### src/rtl/axilite_pkg.sv
// Shared types for the AXI-Lite request scheduler slice.
// Latency: n/a (types and constants only).
// Backpressure: n/a.
package axilite_pkg;

  localparam int ADDR_W = 12;
  localparam int DATA_W = 32;
  localparam int STRB_W = 4;

  // One queued client request; 1 + 12 + 32 + 4 = 49 bits.
  typedef struct packed {
    logic              write;
    logic [ADDR_W-1:0] addr;
    logic [DATA_W-1:0] wdata;
    logic [STRB_W-1:0] wstrb;
  } axilite_cmd_t;

  typedef enum logic [1:0] {
    IDLE      = 2'd0,
    ISSUE     = 2'd1,
    WAIT_DONE = 2'd2,
    RESP      = 2'd3
  } sched_state_t;

endpackage

### src/rtl/axilite_req_sched_if.sv
// Client request/response channels plus the master backend start/done bus.
// Latency: n/a (wiring only).
// Backpressure: req_ready / rsp_ready on the client side; backend has none.
interface axilite_req_sched_if;
  import axilite_pkg::*;

  // client request channel
  logic              req_valid;
  logic              req_ready;
  logic              req_write;
  logic [ADDR_W-1:0] req_addr;
  logic [DATA_W-1:0] req_wdata;
  logic [STRB_W-1:0] req_wstrb;

  // client response channel
  logic              rsp_valid;
  logic              rsp_ready;
  logic              rsp_write;
  logic [DATA_W-1:0] rsp_rdata;

  // backend of the AXI-Lite master
  logic              bk_wstart;
  logic [ADDR_W-1:0] bk_waddr;
  logic [DATA_W-1:0] bk_wdata;
  logic [STRB_W-1:0] bk_wstrb;
  logic              bk_wdone;
  logic              bk_rstart;
  logic [ADDR_W-1:0] bk_raddr;
  logic [DATA_W-1:0] bk_rdata;
  logic              bk_rdone;

  // scheduler view
  modport slave (
    input  req_valid, req_write, req_addr, req_wdata, req_wstrb,
    output req_ready,
    output rsp_valid, rsp_write, rsp_rdata,
    input  rsp_ready,
    output bk_wstart, bk_waddr, bk_wdata, bk_wstrb,
    input  bk_wdone,
    output bk_rstart, bk_raddr,
    input  bk_rdata, bk_rdone
  );

  // client + backend view driving the scheduler
  modport master (
    output req_valid, req_write, req_addr, req_wdata, req_wstrb,
    input  req_ready,
    input  rsp_valid, rsp_write, rsp_rdata,
    output rsp_ready,
    input  bk_wstart, bk_waddr, bk_wdata, bk_wstrb,
    output bk_wdone,
    input  bk_rstart, bk_raddr,
    output bk_rdata, bk_rdone
  );

endinterface

### src/rtl/axilite_cmd_fifo.sv
// Synchronous command FIFO holding axilite_cmd_t entries, head visible combinationally.
// Latency: pushed entry is at the head the cycle after the push (no bypass).
// Backpressure: push ignored when full, pop ignored when empty; full/empty exported.
module axilite_cmd_fifo
  import axilite_pkg::*;
#(
  parameter int CMD_DEPTH = 4,
  parameter int LVL_W     = $clog2(CMD_DEPTH) + 1
) (
  input  logic             axi_aclk,
  input  logic             axi_aresetn,
  input  logic             push,
  input  axilite_cmd_t     push_cmd,
  input  logic             pop,
  output logic             full,
  output logic             empty,
  output logic [LVL_W-1:0] level,
  output axilite_cmd_t     head
);

  localparam int PTR_W = $clog2(CMD_DEPTH);

  axilite_cmd_t     mem [CMD_DEPTH];
  logic [PTR_W-1:0] wr_ptr;
  logic [PTR_W-1:0] rd_ptr;
  logic             do_push;
  logic             do_pop;

  assign full    = (level == LVL_W'(CMD_DEPTH));
  assign empty   = (level == '0);
  assign do_push = push && !full;
  assign do_pop  = pop && !empty;
  assign head    = mem[rd_ptr];

  // Storage write; payload needs no reset since level gates its use.
  always_ff @(posedge axi_aclk) begin
    if (do_push) mem[wr_ptr] <= push_cmd;
  end

  // Pointers wrap naturally (power-of-2 depth); level tracks push/pop, unchanged when both.
  always_ff @(posedge axi_aclk or negedge axi_aresetn) begin
    if (!axi_aresetn) begin
      wr_ptr <= '0;
      rd_ptr <= '0;
      level  <= '0;
    end else begin
      if (do_push) wr_ptr <= wr_ptr + 1'b1;
      if (do_pop)  rd_ptr <= rd_ptr + 1'b1;
      case ({do_push, do_pop})
        2'b10:   level <= level + 1'b1;
        2'b01:   level <= level - 1'b1;
        default: level <= level;
      endcase
    end
  end

endmodule

### src/rtl/axilite_req_sched.sv
// In-order, single-outstanding scheduler feeding client requests to the AXI-Lite master backend.
// Latency: request accepted cycle 0 -> start pulse cycle 2; response valid the cycle after done.
// Backpressure: req_ready = !fifo_full; response held until rsp_ready, no new start meanwhile.
module axilite_req_sched
  import axilite_pkg::*;
#(
  parameter int CMD_DEPTH = 4,
  parameter int LVL_W     = $clog2(CMD_DEPTH) + 1
) (
  input  logic                axi_aclk,
  input  logic                axi_aresetn,
  axilite_req_sched_if.slave  bus,
  output logic                busy,
  output logic [LVL_W-1:0]    fifo_level
);

  sched_state_t      state;
  sched_state_t      state_nxt;
  axilite_cmd_t      req_cmd;
  axilite_cmd_t      head;
  logic              full;
  logic              empty;
  logic              pop;
  logic              cmd_write;
  logic [DATA_W-1:0] rdata_q;
  logic              done_match;

  assign req_cmd = '{write: bus.req_write, addr: bus.req_addr,
                     wdata: bus.req_wdata, wstrb: bus.req_wstrb};
  assign bus.req_ready = !full;

  axilite_cmd_fifo #(
    .CMD_DEPTH (CMD_DEPTH),
    .LVL_W     (LVL_W)
  ) u_cmd_fifo (
    .axi_aclk    (axi_aclk),
    .axi_aresetn (axi_aresetn),
    .push        (bus.req_valid),
    .push_cmd    (req_cmd),
    .pop         (pop),
    .full        (full),
    .empty       (empty),
    .level       (fifo_level),
    .head        (head)
  );

  // Only the done pulse matching the in-flight command type counts; the other is ignored.
  assign done_match = cmd_write ? bus.bk_wdone : bus.bk_rdone;

  // State register.
  always_ff @(posedge axi_aclk or negedge axi_aresetn) begin
    if (!axi_aresetn) state <= IDLE;
    else              state <= state_nxt;
  end

  // Next-state: one start per transaction, next issue only after the response handshake.
  always_comb begin
    state_nxt = state;
    case (state)
      IDLE:      if (!empty) state_nxt = ISSUE;
      ISSUE:     state_nxt = WAIT_DONE;
      WAIT_DONE: if (done_match) state_nxt = RESP;
      RESP:      if (bus.rsp_ready) state_nxt = empty ? IDLE : ISSUE;
      default:   state_nxt = IDLE;
    endcase
  end

  // Command type latched at issue; read data captured on the matching rdone, zeroed for writes.
  always_ff @(posedge axi_aclk or negedge axi_aresetn) begin
    if (!axi_aresetn) begin
      cmd_write <= 1'b0;
      rdata_q   <= '0;
    end else begin
      if (state == ISSUE) cmd_write <= head.write;
      if (state == WAIT_DONE && done_match) rdata_q <= cmd_write ? '0 : bus.bk_rdata;
    end
  end

  // Outputs decoded from state; backend fields are driven only during the issue cycle.
  always_comb begin
    pop           = 1'b0;
    bus.bk_wstart = 1'b0;
    bus.bk_waddr  = '0;
    bus.bk_wdata  = '0;
    bus.bk_wstrb  = '0;
    bus.bk_rstart = 1'b0;
    bus.bk_raddr  = '0;
    bus.rsp_valid = 1'b0;
    bus.rsp_write = 1'b0;
    bus.rsp_rdata = '0;
    busy          = (state != IDLE) || !empty;
    case (state)
      ISSUE: begin
        pop = 1'b1;
        if (head.write) begin
          bus.bk_wstart = 1'b1;
          bus.bk_waddr  = head.addr;
          bus.bk_wdata  = head.wdata;
          bus.bk_wstrb  = head.wstrb;
        end else begin
          bus.bk_rstart = 1'b1;
          bus.bk_raddr  = head.addr;
        end
      end
      RESP: begin
        bus.rsp_valid = 1'b1;
        bus.rsp_write = cmd_write;
        bus.rsp_rdata = rdata_q;
      end
      default: ;
    endcase
  end

endmodule

### src/flat_wrapper.sv
// flat-port wrapper written by rule: the top's interface ports become plain ports
module axilite_req_sched_flat import axilite_pkg::*;
#(
  parameter int CMD_DEPTH = 4,
  parameter int LVL_W     = $clog2(CMD_DEPTH) + 1
)
  (axi_aclk, axi_aresetn, busy, fifo_level, bus_req_valid, bus_req_write, bus_req_addr, bus_req_wdata, bus_req_wstrb, bus_req_ready, bus_rsp_valid, bus_rsp_write, bus_rsp_rdata, bus_rsp_ready, bus_bk_wstart, bus_bk_waddr, bus_bk_wdata, bus_bk_wstrb, bus_bk_wdone, bus_bk_rstart, bus_bk_raddr, bus_bk_rdata, bus_bk_rdone);
  axilite_req_sched_if bus_i ();
  input  logic axi_aclk;
  input  logic axi_aresetn;
  output logic busy;
  output logic [LVL_W-1:0] fifo_level;
  input wire logic [$bits(bus_i.req_valid)-1:0] bus_req_valid;
  input wire logic [$bits(bus_i.req_write)-1:0] bus_req_write;
  input wire logic [$bits(bus_i.req_addr)-1:0] bus_req_addr;
  input wire logic [$bits(bus_i.req_wdata)-1:0] bus_req_wdata;
  input wire logic [$bits(bus_i.req_wstrb)-1:0] bus_req_wstrb;
  output wire logic [$bits(bus_i.req_ready)-1:0] bus_req_ready;
  output wire logic [$bits(bus_i.rsp_valid)-1:0] bus_rsp_valid;
  output wire logic [$bits(bus_i.rsp_write)-1:0] bus_rsp_write;
  output wire logic [$bits(bus_i.rsp_rdata)-1:0] bus_rsp_rdata;
  input wire logic [$bits(bus_i.rsp_ready)-1:0] bus_rsp_ready;
  output wire logic [$bits(bus_i.bk_wstart)-1:0] bus_bk_wstart;
  output wire logic [$bits(bus_i.bk_waddr)-1:0] bus_bk_waddr;
  output wire logic [$bits(bus_i.bk_wdata)-1:0] bus_bk_wdata;
  output wire logic [$bits(bus_i.bk_wstrb)-1:0] bus_bk_wstrb;
  input wire logic [$bits(bus_i.bk_wdone)-1:0] bus_bk_wdone;
  output wire logic [$bits(bus_i.bk_rstart)-1:0] bus_bk_rstart;
  output wire logic [$bits(bus_i.bk_raddr)-1:0] bus_bk_raddr;
  input wire logic [$bits(bus_i.bk_rdata)-1:0] bus_bk_rdata;
  input wire logic [$bits(bus_i.bk_rdone)-1:0] bus_bk_rdone;
  assign bus_i.req_valid = bus_req_valid;
  assign bus_i.req_write = bus_req_write;
  assign bus_i.req_addr = bus_req_addr;
  assign bus_i.req_wdata = bus_req_wdata;
  assign bus_i.req_wstrb = bus_req_wstrb;
  assign bus_req_ready = bus_i.req_ready;
  assign bus_rsp_valid = bus_i.rsp_valid;
  assign bus_rsp_write = bus_i.rsp_write;
  assign bus_rsp_rdata = bus_i.rsp_rdata;
  assign bus_i.rsp_ready = bus_rsp_ready;
  assign bus_bk_wstart = bus_i.bk_wstart;
  assign bus_bk_waddr = bus_i.bk_waddr;
  assign bus_bk_wdata = bus_i.bk_wdata;
  assign bus_bk_wstrb = bus_i.bk_wstrb;
  assign bus_i.bk_wdone = bus_bk_wdone;
  assign bus_bk_rstart = bus_i.bk_rstart;
  assign bus_bk_raddr = bus_i.bk_raddr;
  assign bus_i.bk_rdata = bus_bk_rdata;
  assign bus_i.bk_rdone = bus_bk_rdone;
  axilite_req_sched #(.CMD_DEPTH(CMD_DEPTH), .LVL_W(LVL_W)) u_core (.axi_aclk(axi_aclk), .axi_aresetn(axi_aresetn), .bus(bus_i), .busy(busy), .fifo_level(fifo_level));
endmodule
### config.mk
export PLATFORM = asap7
export DESIGN_NAME = axilite_req_sched_flat
export DESIGN_NICKNAME = d
export VERILOG_FILES = /design/src/rtl/axilite_pkg.sv /design/src/rtl/axilite_req_sched_if.sv /design/src/rtl/axilite_cmd_fifo.sv /design/src/rtl/axilite_req_sched.sv /design/src/flat_wrapper.sv
export SDC_FILE = /design/constraint.sdc
export NUM_CORES = 1
export LEC_CHECK = 0
export ABC_AREA = 1
export BUFFER_PORTS_ARGS = -buffer_cell BUFx2_ASAP7_75t_R
export CORE_MARGIN = 1.2
export CORE_UTILIZATION = 53
export CORNER = BC
export DETAILED_ROUTE_END_ITERATION = 16
export GPL_ROUTABILITY_DRIVEN = 1
export PLACE_DENSITY = 0.81
export SYNTH_ARGS = -nofsm -noshare
export SYNTH_HDL_FRONTEND = slang
export SYNTH_SLANG_ARGS = --single-unit
export TNS_END_PERCENT = 1
### constraint.sdc
# times in ps, capacitances in fF
create_clock -name axi_aclk -period 210 [get_ports axi_aclk]
set_clock_uncertainty 15 [all_clocks]
set_input_delay 10.5 -clock axi_aclk [delete_from_list [all_inputs] [get_ports axi_aclk]]
set_output_delay 10.5 -clock axi_aclk [all_outputs]
set_load 0.5 [all_outputs]
Word-level counts from Yosys, hierarchy flattened --
Memory sizes are Yosys's and may differ from the RTL's. Cells that the tools add are included.
Word-level totals: register bits after elaboration 42, RAM bits 196, bits of input ports 87, output and inout bits 101, memories kept 1
Cells by class: add/sub/neg operators 4, eq/ne operators 9, mux-type cells 26, reductions and logical operators 11
Memories:
- u_core.u_cmd_fifo.mem | words 4, bits a word 49, read ports 1, clocked after Yosys merged registers in 0, wr ports 1, line axilite_cmd_fifo.sv:23 | axilite_cmd_t mem [CMD_DEPTH];
Operators with widths (count):
- $mux W32 | 4
- $mux W12 | 4
- $mux W1 | 11
- $mux W4 | 2
- $pmux W2 S4 | 1
- $eq A2 B2 Y1 const B | 3
- $mux W2 | 3
- $pmux W3 S2 | 1
- $add A2 B1 Y2 const B | 2
- $eq A2 B1 Y1 const B | 2
- $ne A2 B2 Y1 const B | 2
- $reduce_bool A2 Y1 | 2
- $add A3 B1 Y3 const B | 1
- $eq A3 B3 Y1 const B | 1
- $logic_and A1 B1 Y1 | 3
- $logic_not A3 Y1 | 1
- $reduce_and A3 Y1 | 1
- $sub A3 B1 Y3 const B | 1
- $logic_not A1 Y1 | 2
- $logic_not A2 Y1 | 1
- $ne A2 B1 Y1 const B | 1
- $logic_or A1 B1 Y1 | 1

Depth between registers and ports, before layout --
Gate-level depths: netlist (run 1).
word-level depth 5, depth in mapped cells 8, gate-level depth less buffers 7

By module --
Synthesis (run 1) repeated with hierarchy kept, for this count alone.
Second synthesis, totals: cell total of the unflattened synthesis 1309, area, all modules 171.155 um^2
Modules (own cells, without submodules):
- axilite_cmd_fifo | times used 1, cells each 964, area each 127.765 um^2, sequential area each 59.807 um^2
- axilite_req_sched | times used 1, cells each 345, area each 43.390 um^2, sequential area each 13.268 um^2

Least setup slack after synthesis (run 1) --
No wires, ideal clock.
path kind register to register, start register u_core.u_cmd_fifo.level[1], end memory u_core.u_cmd_fifo.mem[0][48] (netlist bit), library setup time 14.2 ps, data arrival time 187.0 ps, required time 180.8 ps, setup slack -6.2 ps, stages on the path, launching flop included 8, buffers on the path 2, period minus slack after synthesis 216.2 ps, cell sequence DFFASRHQNx1 -> NAND2x2 -> OAI21x1 -> NOR2x2 -> BUFx8 -> BUFx6f -> AO21x1 -> OAI21x1
Between the ends: word-level cells in the longest chain between the ends 5
RTL lines:
- from (decl) | line axilite_cmd_fifo.sv:17 | output logic [LVL_W-1:0] level,
- from (signal assigned) | line axilite_cmd_fifo.sv:50 | 2'b10: level <= level + 1'b1;
- from (signal assigned) | line axilite_cmd_fifo.sv:51 | 2'b01: level <= level - 1'b1;
- from (signal assigned) | line axilite_cmd_fifo.sv:52 | default: level <= level;
- $eq A3 B3 Y1 | line axilite_cmd_fifo.sv:29 | assign full = (level == LVL_W'(CMD_DEPTH));
- $logic_not A1 Y1 | line axilite_cmd_fifo.sv:31 | assign do_push = push && !full;
- $logic_and A1 B1 Y1 | line axilite_cmd_fifo.sv:31
- $mux W1 | line axilite_cmd_fifo.sv:37 | if (do_push) mem[wr_ptr] <= push_cmd;
- $mux W1 (implied by the code) | line axilite_cmd_fifo.sv:37
- to (decl) | line axilite_cmd_fifo.sv:23
No other way between the ends.

Worst setup path after layout (run 1) --
start register u_core.u_cmd_fifo.rd_ptr[1], end output bus_bk_wdata[21]
Between the ends: word-level cells in the longest chain between the ends 3
RTL lines:
- from (decl) | line axilite_cmd_fifo.sv:25 | logic [PTR_W-1:0] rd_ptr;
- from (signal assigned) | line axilite_cmd_fifo.sv:48 | if (do_pop) rd_ptr <= rd_ptr + 1'b1;
- $mem_v2 Z4 W49
- $mux W32 | line axilite_req_sched.sv:95 | if (head.write) begin
- $mux W32 | line axilite_req_sched.sv:92 | case (state)
- to (decl) | line flat_wrapper.sv:25 | output wire logic [$bits(bus_i.bk_wdata)-1:0] bus_bk_wdata;
No other way between the ends.

==> results of run 1 <==
## repair_timing
action                                 CTS  global route
hold buffers                           334           141
gates cloned                             4             0
endpoints found under the hold margin  277           111
pin swaps                                6             7
gates resized for setup                 50            13
setup endpoints to repair               97           244
setup buffers                            6             0
## final cells by class
cell class	count	area share, %
tie cells	42	0.801
repair buffers	724	24.9
clock buffers	47	2.76
clock inverters	2	0.0699
well taps	130	1.65
multi-input cells	839	35.7
flip-flops and latches	238	31.9
inverters	116	2.27
## sequential cells by signal, indices dropped and copies added (netlist names)
| register | cells |
|---|---|
| u_core.state | 2 |
| u_core.u_cmd_fifo.level | 3 |
| u_core.u_cmd_fifo.rd_ptr | 2 |
| u_core.u_cmd_fifo.mem | 196 |
| u_core.u_cmd_fifo.wr_ptr | 2 |
| u_core.cmd_write | 1 |
| u_core.rdata_q | 32 |
## cells in the final DEF, fill, tap and decap left out, drive strengths merged
master	instances
OAI21	202
DFFASRHQN	42
AO21	372
AOI21	42
OA211	1
TIEHI	42
BUF	771
OR4	1
OA22	1
AND2	32
NOR3	1
XOR2	6
OA21	2
INV	118
NOR2	101
DFFHQN	196
XNOR2	1
NAND2	77
## critical path: cells and delay by family (launching register included)
| kind | cells | cell delay [ps] |
|---|---|---|
| AO/OA/AOI/OAI | 4 | 53 |
| buffers and inverters | 4 | 67 |
| flip-flops | 1 | 51 |
## cell families (layout without fill, tap and decap cells)
kind of cell	after synthesis	in the layout	share of synthesized area, %
compound gates	620	620	36.2
xor+xnor	7	7	0.660
other cells	1	42	0.0257
buf+inv	224	889	8.96
simple gates	212	212	11.2
flops	238	238	43.0
## cell usage after synthesis
master                   count
AND2x2_ASAP7_75t_R          32
AO21x1_ASAP7_75t_R         372
AOI21x1_ASAP7_75t_R         42
BUFx2_ASAP7_75t_R           60
BUFx3_ASAP7_75t_R           14
BUFx4f_ASAP7_75t_R           8
BUFx5_ASAP7_75t_R            8
BUFx6f_ASAP7_75t_R          17
BUFx8_ASAP7_75t_R            1
DFFASRHQNx1_ASAP7_75t_R     42
DFFHQNx1_ASAP7_75t_R       196
INVx1_ASAP7_75t_R          114
INVx2_ASAP7_75t_R            2
NAND2x1_ASAP7_75t_R         72
NAND2x2_ASAP7_75t_R          5
NOR2x1_ASAP7_75t_R          99
NOR2x2_ASAP7_75t_R           2
NOR3x1_ASAP7_75t_R           1
OA211x2_ASAP7_75t_R          1
OA21x2_ASAP7_75t_R           2
OA22x2_ASAP7_75t_R           1
OAI21x1_ASAP7_75t_R        202
OR4x1_ASAP7_75t_R            1
TIEHIx1_ASAP7_75t_R          1
XNOR2x2_ASAP7_75t_R          1
XOR2x2_ASAP7_75t_R           6
## where the power goes
group          internal, mW  leakage [nW]  total (mW)  switching, mW
Combinational          2.82          84.6        6.02           3.20
Sequential             3.24          35.3        3.73          0.483
Clock                 0.733          5.28        1.34          0.611
## per-stage QoR
stage | instance area [µm²] | cells | total power, mW
finish | 229 | 2138 | 11.1
global route | 229 | 2138 | 11.4
CTS | 219 | 1997 | 10.9
detailed placement | 185 | 1604 | 9.11
global placement | 185 | 1604 | 9.06
floorplan | 172 | 1343 | 8.41
## how the worst max path moves through the flow
stage                                     start                      endpoint  slack, ps  cells after the start
global route        u_core.u_cmd_fifo.rd_ptr[1]               bus_bk_wdata[8]        -79                      8
detailed placement  u_core.u_cmd_fifo.rd_ptr[1]              bus_bk_wdata[17]        0.3                      7
finish              u_core.u_cmd_fifo.rd_ptr[1]              bus_bk_wdata[21]        -69                      8
CTS                 u_core.u_cmd_fifo.rd_ptr[1]              bus_bk_wdata[14]        -68                      8
floorplan            u_core.u_cmd_fifo.level[0]  u_core.u_cmd_fifo.mem[2][37]         -6                      7
global placement    u_core.u_cmd_fifo.rd_ptr[1]              bus_bk_wdata[18]          4                      7
## per-layer routing
metal / up-vias / track usage [%] / wire (µm)
M1: 5654 / - / -
M2: 7905 / 26.6 / 1470
M3: 1225 / 26.2 / 2370
M4: 137 / 2.54 / 557
M5: 0 / 2.12 / 128
M6: 0 / 0 / 0
M7: - / 0 / 0
==> metrics.log, run 1 <==
INFO  metric outcome = finished, violations left
INFO  metric violations = negative setup slack
INFO  metric post_route_cells_drive_above_1_share = 41.4%
INFO  metric synth-seq-cells = 238
INFO  metric synthesis.area = 170 µm²
INFO  metric grt_start_max_net_pins = 50
INFO  metric unrepaired_setup_endpoints_after_global_routing = yes
INFO  metric vias = 14900
INFO  metric ctsHtreeMaxLevel = 1
INFO  metric core_area = 313 µm²
INFO  metric final.min_clock_period = 279 ps
INFO  metric cts_max_path_buffers = 3
INFO  metric r2r-start = u_core.state[0]
INFO  metric synth-seq-area-share = 43.0%
INFO  metric setup_tns = -5310 ps
INFO  metric final-hold-violation-count = 0
INFO  metric worst_slew_pin_slew = 151 ps
INFO  metric cts.reportedPaths.clkPinSlew = 13 ps
INFO  metric io_pins = 188
INFO  metric worst_slew_margin_rel = 52.7%
INFO  metric dr.pass1.iters = 4
INFO  metric cell_type_with_the_highest_occurrence_count_on_the_critical_path = AOI21x1_ASAP7_75t_R
INFO  metric regToRegSetupSlack = -8 ps
INFO  metric timing.critical_path.cells = INVx2 -> AOI21x1 -> OA21x2 -> OAI21x1 -> BUFx6f -> BUFx12f -> AOI21x1 -> BUFx3
INFO  metric filler_cell_count = 1273
INFO  metric finish.utilization = 73.4%
INFO  metric synth_warnings = 1
INFO  metric wire_length_of_the_first_global_routing_pass = 6550 µm
INFO  metric rows = 65
INFO  metric flow.area_growth_from_synthesis = 35.0%
INFO  metric root_buffer = BUFx4_ASAP7_75t_R
INFO  metric p_leak = 125 nW
INFO  metric post_place_setup_slack = 0.327 ps
INFO  metric maximum_fanout_encountered_on_the_critical_timing_path = 7
INFO  metric hpwl = 2400 µm
INFO  metric cts_buffers = 27
INFO  metric viasPerCell = 6.98
INFO  metric floorplan.die_area = 412 µm²
INFO  metric synthesis.instances = 1302
INFO  metric path_class = reg2out
INFO  metric dr.first_iter.drc_count = 333
INFO  metric timing.critical_path.arrival = 254 ps
INFO  metric syn_avg_cell_area = 0.131 µm²
INFO  metric period_share = 133%
INFO  metric setup-violations-final = 136
INFO  metric max_freq = 3580 MHz
INFO  metric max_cap_violations = 0
INFO  metric die-width = 20.3 µm
INFO  metric grt_pass1_vias = 13300
INFO  metric multiInputGateArea = 81.8 µm²
INFO  metric cp.required = 185 ps
INFO  metric worst_skew_late_latency = 75 ps
INFO  metric place_congestion = 0.547
INFO  metric detail_route.wl_per_cell = 2.12 µm
INFO  metric tritoncts = done
INFO  metric finalHoldWorstSlack = 1.44 ps
INFO  metric final-max-slew-violation-count = 0
INFO  metric drc_errors = 0
INFO  metric irDropWorstVdd = 18.1 mV
INFO  metric crit_slowest_cell = DFFASRHQNx1_ASAP7_75t_R
INFO  metric critical_path.max_stage_delay = 51 ps
INFO  metric power_per_cell_area = 48400 nW/µm²
INFO  metric synth_area_leader_cell = DFFHQNx1_ASAP7_75t_R
INFO  metric crit_path_start_kind = flop
INFO  metric critical_path.reg2reg.endpoint = u_core.rdata_q[19]
INFO  metric layout_setup_ws = -69.2 ps
INFO  metric die_span_in_y = 20.3 µm
INFO  metric port-buffer-count = 187
INFO  metric finalNetCount = 2075
INFO  metric routed_wl = 4530 µm
INFO  metric global_route.usage.total = 11.9%
INFO  metric initial_core_util = 54.3%
INFO  metric drt.antenna.violating_nets = 0
INFO  metric final-seq-area = 73.1 µm²
INFO  metric worst_hold_path_type = in2async
INFO  metric synthDistinctLibCells = 26
INFO  metric global_route.overflow_total = 0
INFO  metric crit_path_end_kind = output pin
INFO  metric netlist.area_leader.share = 33.6%
INFO  metric num_antenna_cells = 0
INFO  metric rr_worst_depth = 6
INFO  metric synth.area.top_cells = DFFHQNx1_ASAP7_75t_R (34%), AO21x1_ASAP7_75t_R (19%), OAI21x1_ASAP7_75t_R (14%), DFFASRHQNx1_ASAP7_75t_R (9.4%), NOR2x1_ASAP7_75t_R (5.1%)
INFO  metric cts.sink_count = 238
(Power assumes the default switching activity.)
==> run 2: changes to the inputs <==
--- a/config.mk
+++ b/config.mk
@@ -10,9 +10,11 @@
 export CORE_MARGIN = 1.2
 export CORE_UTILIZATION = 53
 export CORNER = BC
+export CTS_CLUSTER_SIZE = 25
 export DETAILED_ROUTE_END_ITERATION = 16
 export GPL_ROUTABILITY_DRIVEN = 1
 export PLACE_DENSITY = 0.81
+export SETUP_SLACK_MARGIN = 10.0
 export SYNTH_ARGS = -nofsm -noshare
 export SYNTH_HDL_FRONTEND = slang
 export SYNTH_SLANG_ARGS = --single-unit
==> metrics.log, run 2 (synthesis gave the netlist of run 1 again) <==
INFO  metric num_antenna_cells = 0
INFO  metric drt.antenna.violating_nets = 0
INFO  metric timing.critical_path.arrival = 254 ps
INFO  metric tritoncts = done
INFO  metric die_span_in_y = 20.3 µm
INFO  metric vias = 14900
INFO  metric ctsHtreeMaxLevel = 1
INFO  metric r2r-start = u_core.u_cmd_fifo.level[1]
INFO  metric worst_slew_margin_rel = 49.9%
INFO  metric irDropWorstVdd = 17.4 mV
INFO  metric cts_max_path_buffers = 3
INFO  metric floorplan.die_area = 412 µm²
INFO  metric critical_path.max_stage_delay = 51 ps
INFO  metric finalHoldWorstSlack = -1.45 ps
INFO  metric layout_commonest_cell = BUFx2_ASAP7_75t_R
INFO  metric routed_wl = 4570 µm
INFO  metric largest_register_ff_count = 196
INFO  metric setup-violations-final = 107
INFO  metric maximum_fanout_encountered_on_the_critical_timing_path = 8
INFO  metric grt_start_max_net_pins = 50
INFO  metric port-buffer-count = 187
INFO  metric crit_slowest_cell = DFFASRHQNx1_ASAP7_75t_R
INFO  metric final_cells = 2138
INFO  metric detail_route.wl_per_cell = 2.14 µm
INFO  metric core_area = 313 µm²
INFO  metric place_congestion = 0.547
INFO  metric multiInputGateArea = 82.6 µm²
INFO  metric final-hold-violation-count = 1
INFO  metric cell_type_with_the_highest_occurrence_count_on_the_critical_path = AOI21x1_ASAP7_75t_R
INFO  metric rows = 65
INFO  metric totalPowerFinal = 11.1 mW
INFO  metric die-width = 20.3 µm
INFO  metric p_leak = 128 nW
INFO  metric filler_cell_count = 1263
INFO  metric max_flop_register = u_core.u_cmd_fifo.mem
INFO  metric cts_buffers = 27
INFO  metric global_route.overflow_total = 0
INFO  metric path_class = reg2out
INFO  metric crit_path_end_kind = output pin
INFO  metric final-max-slew-violation-count = 0
INFO  metric crit_path_start_kind = flop
INFO  metric largest_registers = u_core.u_cmd_fifo.mem x196, u_core.rdata_q x32, u_core.u_cmd_fifo.level x3
INFO  metric outcome = finished, violations left
INFO  metric cts.reportedPaths.clkPinSlew = 12 ps
INFO  metric viasPerCell = 6.97
INFO  metric dr.first_iter.drc_count = 305
INFO  metric grt_pass1_vias = 13300
INFO  metric period_share = 133%
INFO  metric worst_slew_pin_slew = 160 ps
INFO  metric initial_core_util = 54.3%
INFO  metric post_route_cells_drive_above_1_share = 42.2%
INFO  metric placedCellCount = 1604
INFO  metric wire_length_of_the_first_global_routing_pass = 6540 µm
INFO  metric timing.critical_path.cells = INVx2 -> AOI21x1 -> OA21x2 -> OAI21x1 -> BUFx6f -> BUFx12f -> AOI21x1 -> BUFx3
INFO  metric global_route.usage.total = 11.9%
INFO  metric hpwl = 2400 µm
INFO  metric layout_setup_ws = -70.0 ps
INFO  metric violations = negative hold slack, negative setup slack
INFO  metric finish.utilization = 73.9%
INFO  metric cp.required = 185 ps
INFO  metric commonest_cells_after_routing_fill_and_taps_aside = BUFx2_ASAP7_75t_R (652), AO21x1_ASAP7_75t_R (372), OAI21x1_ASAP7_75t_R (202)
INFO  metric cts.sink_count = 238
INFO  metric finalNetCount = 2075
INFO  metric final-seq-area = 73.1 µm²
INFO  metric cp-startpoint = u_core.u_cmd_fifo.rd_ptr[1]
INFO  metric drc_errors = 0
INFO  metric io_pins = 188
INFO  metric final.min_clock_period = 280 ps
INFO  metric flow.area_growth_from_synthesis = 35.9%
INFO  metric max_freq = 3570 MHz
INFO  metric unrepaired_setup_endpoints_after_global_routing = yes
INFO  metric worst_skew_late_latency = 75 ps
INFO  metric root_buffer = BUFx4_ASAP7_75t_R
INFO  metric power_per_cell_area = 48100 nW/µm²
INFO  metric max_cap_violations = 0
INFO  metric dr.pass1.iters = 4
INFO  metric worst_hold_path_type = in2async
run 2: cell types whose count changed in the layout (fill, tap and decap cells not counted):
cell                 before  now
NAND2x1_ASAP7_75t_R      72   58
NAND2x2_ASAP7_75t_R       5   19
BUFx12f_ASAP7_75t_R       8   13
BUFx3_ASAP7_75t_R        50   47
BUFx6f_ASAP7_75t_R       23   21
INVx1_ASAP7_75t_R       110  109
INVx4_ASAP7_75t_R         1    2
run 2: final cells by class:
cell class	count	share of cell area [%]
clock buffer	47	2.75
clock inverter	2	0.0694
inverter	116	2.27
multi-input combinational	839	35.8
sequential	238	31.6
tap	130	1.64
tie	42	0.795
timing repair buffer	724	25.1
run 2: per-layer routing:
metal  vias up  wire [µm]  global-route usage [%]
M4         160        532                    2.28
M6           0          0                       0
M1        5654          -                       -
M3        1172       2410                    26.1
M7           -          0                       0
M2        7920       1490                    26.8
M5           2        134                    2.14
run 2: metrics by stage:
step	instance area, µm²	setup TNS (ps)	setup WS [ps]	hold WS [ps]
detailed placement	185	0	0.327	15.2
finish	231	-5250	-70.0	-1.45
floorplan	172	-607	-5.94	-21.4
global route	231	-6215	-79.3	0.911
CTS	220	-4869	-67.2	-56.2
global placement	185	0	3.61	14.5
run 2: critical path, delay by kind of cell, from the launching register on:
family,cells,cell delay [ps]
buffers and inverters,4,68
flip-flops,1,51
AO/OA/AOI/OAI,4,53
run 2: final timing paths:
| path | endpoint | slack (ps) | depth (start not counted) |
|---|---|---|---|
| max in group asynchronous | u_core.u_cmd_fifo.wr_ptr[0] | 136 | 6 |
| min in group axi_aclk | u_core.rdata_q[24] | 3 | 8 |
| min | u_core.rdata_q[28] | -1 | 6 |
| min reg2reg | u_core.u_cmd_fifo.mem[0][25] | 28 | 2 |
| max reg2reg | u_core.u_cmd_fifo.mem[3][37] | -4 | 7 |
| max | bus_bk_wdata[6] | -70 | 8 |
run 2: timing repair:
action	CTS	global route
endpoints found under the hold margin	277	106
setup buffers	6	0
hold buffers	334	141
pin swaps	47	40
cloned	4	0
endpoints found under the setup margin	250	318
gates resized for setup	80	13
run 2: where the power goes:
part	switching [mW]	internal, mW
clock	0.612	0.733
combinational	3.23	2.81
sequential	0.482	3.24
==> run 3: changes to the inputs <==
--- a/config.mk
+++ b/config.mk
@@ -5,7 +5,6 @@
 export SDC_FILE = /design/constraint.sdc
 export NUM_CORES = 1
 export LEC_CHECK = 0
-export ABC_AREA = 1
 export BUFFER_PORTS_ARGS = -buffer_cell BUFx2_ASAP7_75t_R
 export CORE_MARGIN = 1.2
 export CORE_UTILIZATION = 53
==> metrics.log, run 3 <==
INFO  metric share_of_power_burned_in_the_clock_network = 14.2%
INFO  metric wl_m3 = 2570 µm
INFO  metric place_congestion = 0.568
INFO  metric power_per_cell_area = 45800 nW/µm²
INFO  metric unrepaired_setup_endpoints_after_global_routing = yes
INFO  metric dr.pass1.iters = 6
INFO  metric crit_path_start_kind = flop
INFO  metric critical_path.top_delay_family = buffers and inverters
INFO  metric timing.critical_path.arrival = 251 ps
INFO  metric commonest_cells_after_routing_fill_and_taps_aside = BUFx2_ASAP7_75t_R (629), AO21x1_ASAP7_75t_R (229), DFFHQNx1_ASAP7_75t_R (196)
INFO  metric final_cells = 2172
INFO  metric io_pins = 188
INFO  metric setup_tns = -5253 ps
INFO  metric crit_slowest_cell = DFFASRHQNx1_ASAP7_75t_R
INFO  metric initial_core_util = 54.0%
INFO  metric worst_slew_pin_slew = 150 ps
INFO  metric power_frac_comb = 49.0%
INFO  metric timing.critical_path.cells = INVx1 -> AND2x2 -> OA21x2 -> BUFx6f -> OA21x2 -> BUFx3
INFO  metric final-max-slew-violation-count = 0
INFO  metric floorplan.die_area = 409 µm²
INFO  metric syn_avg_cell_area = 0.125 µm²
INFO  metric wl_m4 = 567 µm
INFO  metric synth-async-reset-ratio = 17.6%
INFO  metric cp.required = 185 ps
INFO  metric netlist.area_leader.share = 33.9%
INFO  metric tritoncts = done
INFO  metric maximum_fanout_encountered_on_the_critical_timing_path = 18
INFO  metric finish.utilization = 73.3%
INFO  metric crit_path_end_kind = output pin
INFO  metric dominant_cell_by_count_in_the_synthesized_netlist = AO21x1_ASAP7_75t_R
INFO  metric outcome = finished, violations left
INFO  metric root_buffer = BUFx4_ASAP7_75t_R
INFO  metric num_antenna_cells = 0
INFO  metric synth_common_cells = AO21x1_ASAP7_75t_R (229), DFFHQNx1_ASAP7_75t_R (196), INVx1_ASAP7_75t_R (191)
INFO  metric drt.antenna.violating_nets = 0
INFO  metric largest_register_ff_count = 196
INFO  metric grt_pass1_vias = 13100
INFO  metric cts_max_path_buffers = 3
INFO  metric synthFlopType = DFFHQNx1_ASAP7_75t_R
INFO  metric synthesis.instances = 1350
INFO  metric port-buffer-count = 187
INFO  metric largest_registers = u_core.u_cmd_fifo.mem x196, u_core.rdata_q x32, u_core.u_cmd_fifo.level x3
INFO  metric post_place_setup_slack = 0.0886 ps
INFO  metric cts_buffers = 27
INFO  metric worst_hold_path_type = in2reg
INFO  metric max_flop_register = u_core.u_cmd_fifo.mem
INFO  metric final.min_clock_period = 276 ps
INFO  metric netSwitchingPower = 3.80 mW
INFO  metric seq_power_share = 36.8%
INFO  metric rows = 65
INFO  metric cellInternalPower = 6.66 mW
INFO  metric hpwl = 2390 µm
INFO  metric synthDistinctLibCells = 27
INFO  metric worst_skew_late_latency = 73 ps
INFO  metric viasPerCell = 7.11
INFO  metric routed_wl = 4840 µm
INFO  metric period_share = 132%
INFO  metric totalPowerFinal = 10.5 mW
INFO  metric finalNetCount = 2112
INFO  metric swShare = 36.3%
INFO  metric core_area = 312 µm²
INFO  metric detail_route.wl_per_cell = 2.23 µm
INFO  metric ctsHtreeMaxLevel = 1
INFO  metric setup-violations-final = 136
INFO  metric path_class = reg2out
INFO  metric global_route.overflow_total = 0
INFO  metric wl_m2 = 1480 µm
INFO  metric synth.area.top_cells = DFFHQNx1_ASAP7_75t_R (34%), AO21x1_ASAP7_75t_R (12%), DFFASRHQNx1_ASAP7_75t_R (9.5%), OA211x2_ASAP7_75t_R (7.2%), NOR2x1_ASAP7_75t_R (6.4%)
INFO  metric max_freq = 3620 MHz
INFO  metric layout_commonest_cell = BUFx2_ASAP7_75t_R
INFO  metric wire_length_of_the_first_global_routing_pass = 6370 µm
INFO  metric cell_type_with_the_highest_occurrence_count_on_the_critical_path = OA21x2_ASAP7_75t_R
INFO  metric synth-seq-area-share = 43.4%
INFO  metric crit_path_buf_inv_count = 3
INFO  metric cts.sink_count = 238
INFO  metric placedCellCount = 1648
INFO  metric violations = negative setup slack
INFO  metric worst_slew_margin_rel = 53.0%
INFO  metric synth-seq-cells = 238
INFO  metric post_route_cells_drive_above_1_share = 47.9%
INFO  metric dr.first_iter.drc_count = 420
INFO  metric p_leak = 137 nW
INFO  metric layout_setup_ws = -66.5 ps
INFO  metric global_route.usage.total = 11.6%
INFO  metric die-width = 20.2 µm
INFO  metric critical_path.max_stage_delay = 48 ps
INFO  metric synth_warnings = 1
INFO  metric synthesis.area = 168 µm²
INFO  metric flow.area_growth_from_synthesis = 35.6%
INFO  metric drc_errors = 0
INFO  metric vias = 15400
INFO  metric final-hold-violation-count = 0
INFO  metric synth_area_leader_cell = DFFHQNx1_ASAP7_75t_R
INFO  metric irDropWorstVdd = 15.0 mV
INFO  metric die_span_in_y = 20.2 µm
INFO  metric max_cap_violations = 0
INFO  metric grt_start_max_net_pins = 50
INFO  metric cts.reportedPaths.clkPinSlew = 13 ps
==> run 3: what timing repair did <==
action | CTS | global route
cloned | 0 | 1
endpoints found under the setup margin | 99 | 134
pin swaps | 6 | 5
setup buffers | 1 | 1
resized for setup | 50 | 26
hold endpoints to repair | 276 | 37
hold buffers | 341 | 134
==> run 3: through the flow <==
stage | instance area (µm²) | hold WS, ps
floorplan | 170 | -21.4
global placement | 184 | 6.47
detailed placement | 184 | 7.10
CTS | 218 | -52.1
global route | 228 | 0.294
finish | 228 | 3.28
==> run 3: logic make-up (layout without fill, tap and decap cells) <==
| kind of cell | count (synthesis) | in the layout | share of synthesized area [%] |
|---|---|---|---|
| other | 1 | 42 | 0.0260 |
| XOR/XNOR | 5 | 5 | 0.476 |
| flip-flops | 238 | 238 | 43.4 |
| buffers and inverters | 306 | 957 | 10.7 |
| AND/OR/NAND/NOR | 362 | 362 | 19.5 |
| AO/OA/AOI/OAI | 438 | 438 | 25.9 |
==> run 3: final timing paths <==
path / start / endpoint / slack (ps) / depth (start not counted)
setup / recovery: u_core.state[0] / bus_bk_wdata[12] / -66 / 6
hold / removal: bus_req_wstrb[3] / u_core.u_cmd_fifo.mem[3][3] / 3 / 7
setup reg to reg: u_core.u_cmd_fifo.level[0] / u_core.u_cmd_fifo.mem[1][10] / -11 / 4
hold reg to reg: u_core.u_cmd_fifo.mem[2][29] / u_core.u_cmd_fifo.mem[2][29] / 23 / 1
max in group asynchronous: axi_aresetn / u_core.rdata_q[21] / 143 / 6
min in group asynchronous: axi_aresetn / u_core.rdata_q[7] / 7 / 6
==> run 3: metal layers <==
metal  GRT usage, %  part of all wire (%)  up-vias
M4             2.04                    12      223
M3             25.3                    53     1432
M2             25.7                    31     8016
M7                0                     0        -
M6                0                     0        0
M5             3.01                   4.5        0
M1                -                     -     5768
==> run 3: power groups by stage <==
stage               sequential, mW  clock [mW]  combinational [mW]
finish                        3.85        1.48                5.13
global route                  3.89        1.53                5.32
CTS                           3.82        1.47                4.87
detailed placement            3.88           0                4.55
global placement              3.87           0                4.51
floorplan                     3.81           0                3.99
==> run 3: worst min-delay path, stage by stage <==
cell,delay [ps]
BUFx2_ASAP7_75t_R,11
BUFx2_ASAP7_75t_R,13
BUFx2_ASAP7_75t_R,13
BUFx2_ASAP7_75t_R,12
BUFx2_ASAP7_75t_R,12
BUFx2_ASAP7_75t_R,15
AO21x1_ASAP7_75t_R,15
==> run 3: cell type report <==
class,count,area (µm²)
tap,130,3.79
inverter,191,8.47
fill,1227,83.4
multi-input combinational,805,77.5
timing repair buffer,720,56.6
sequential,238,73.1
clock inverter,1,0.0875
clock buffer,45,7.12
tie,42,1.84
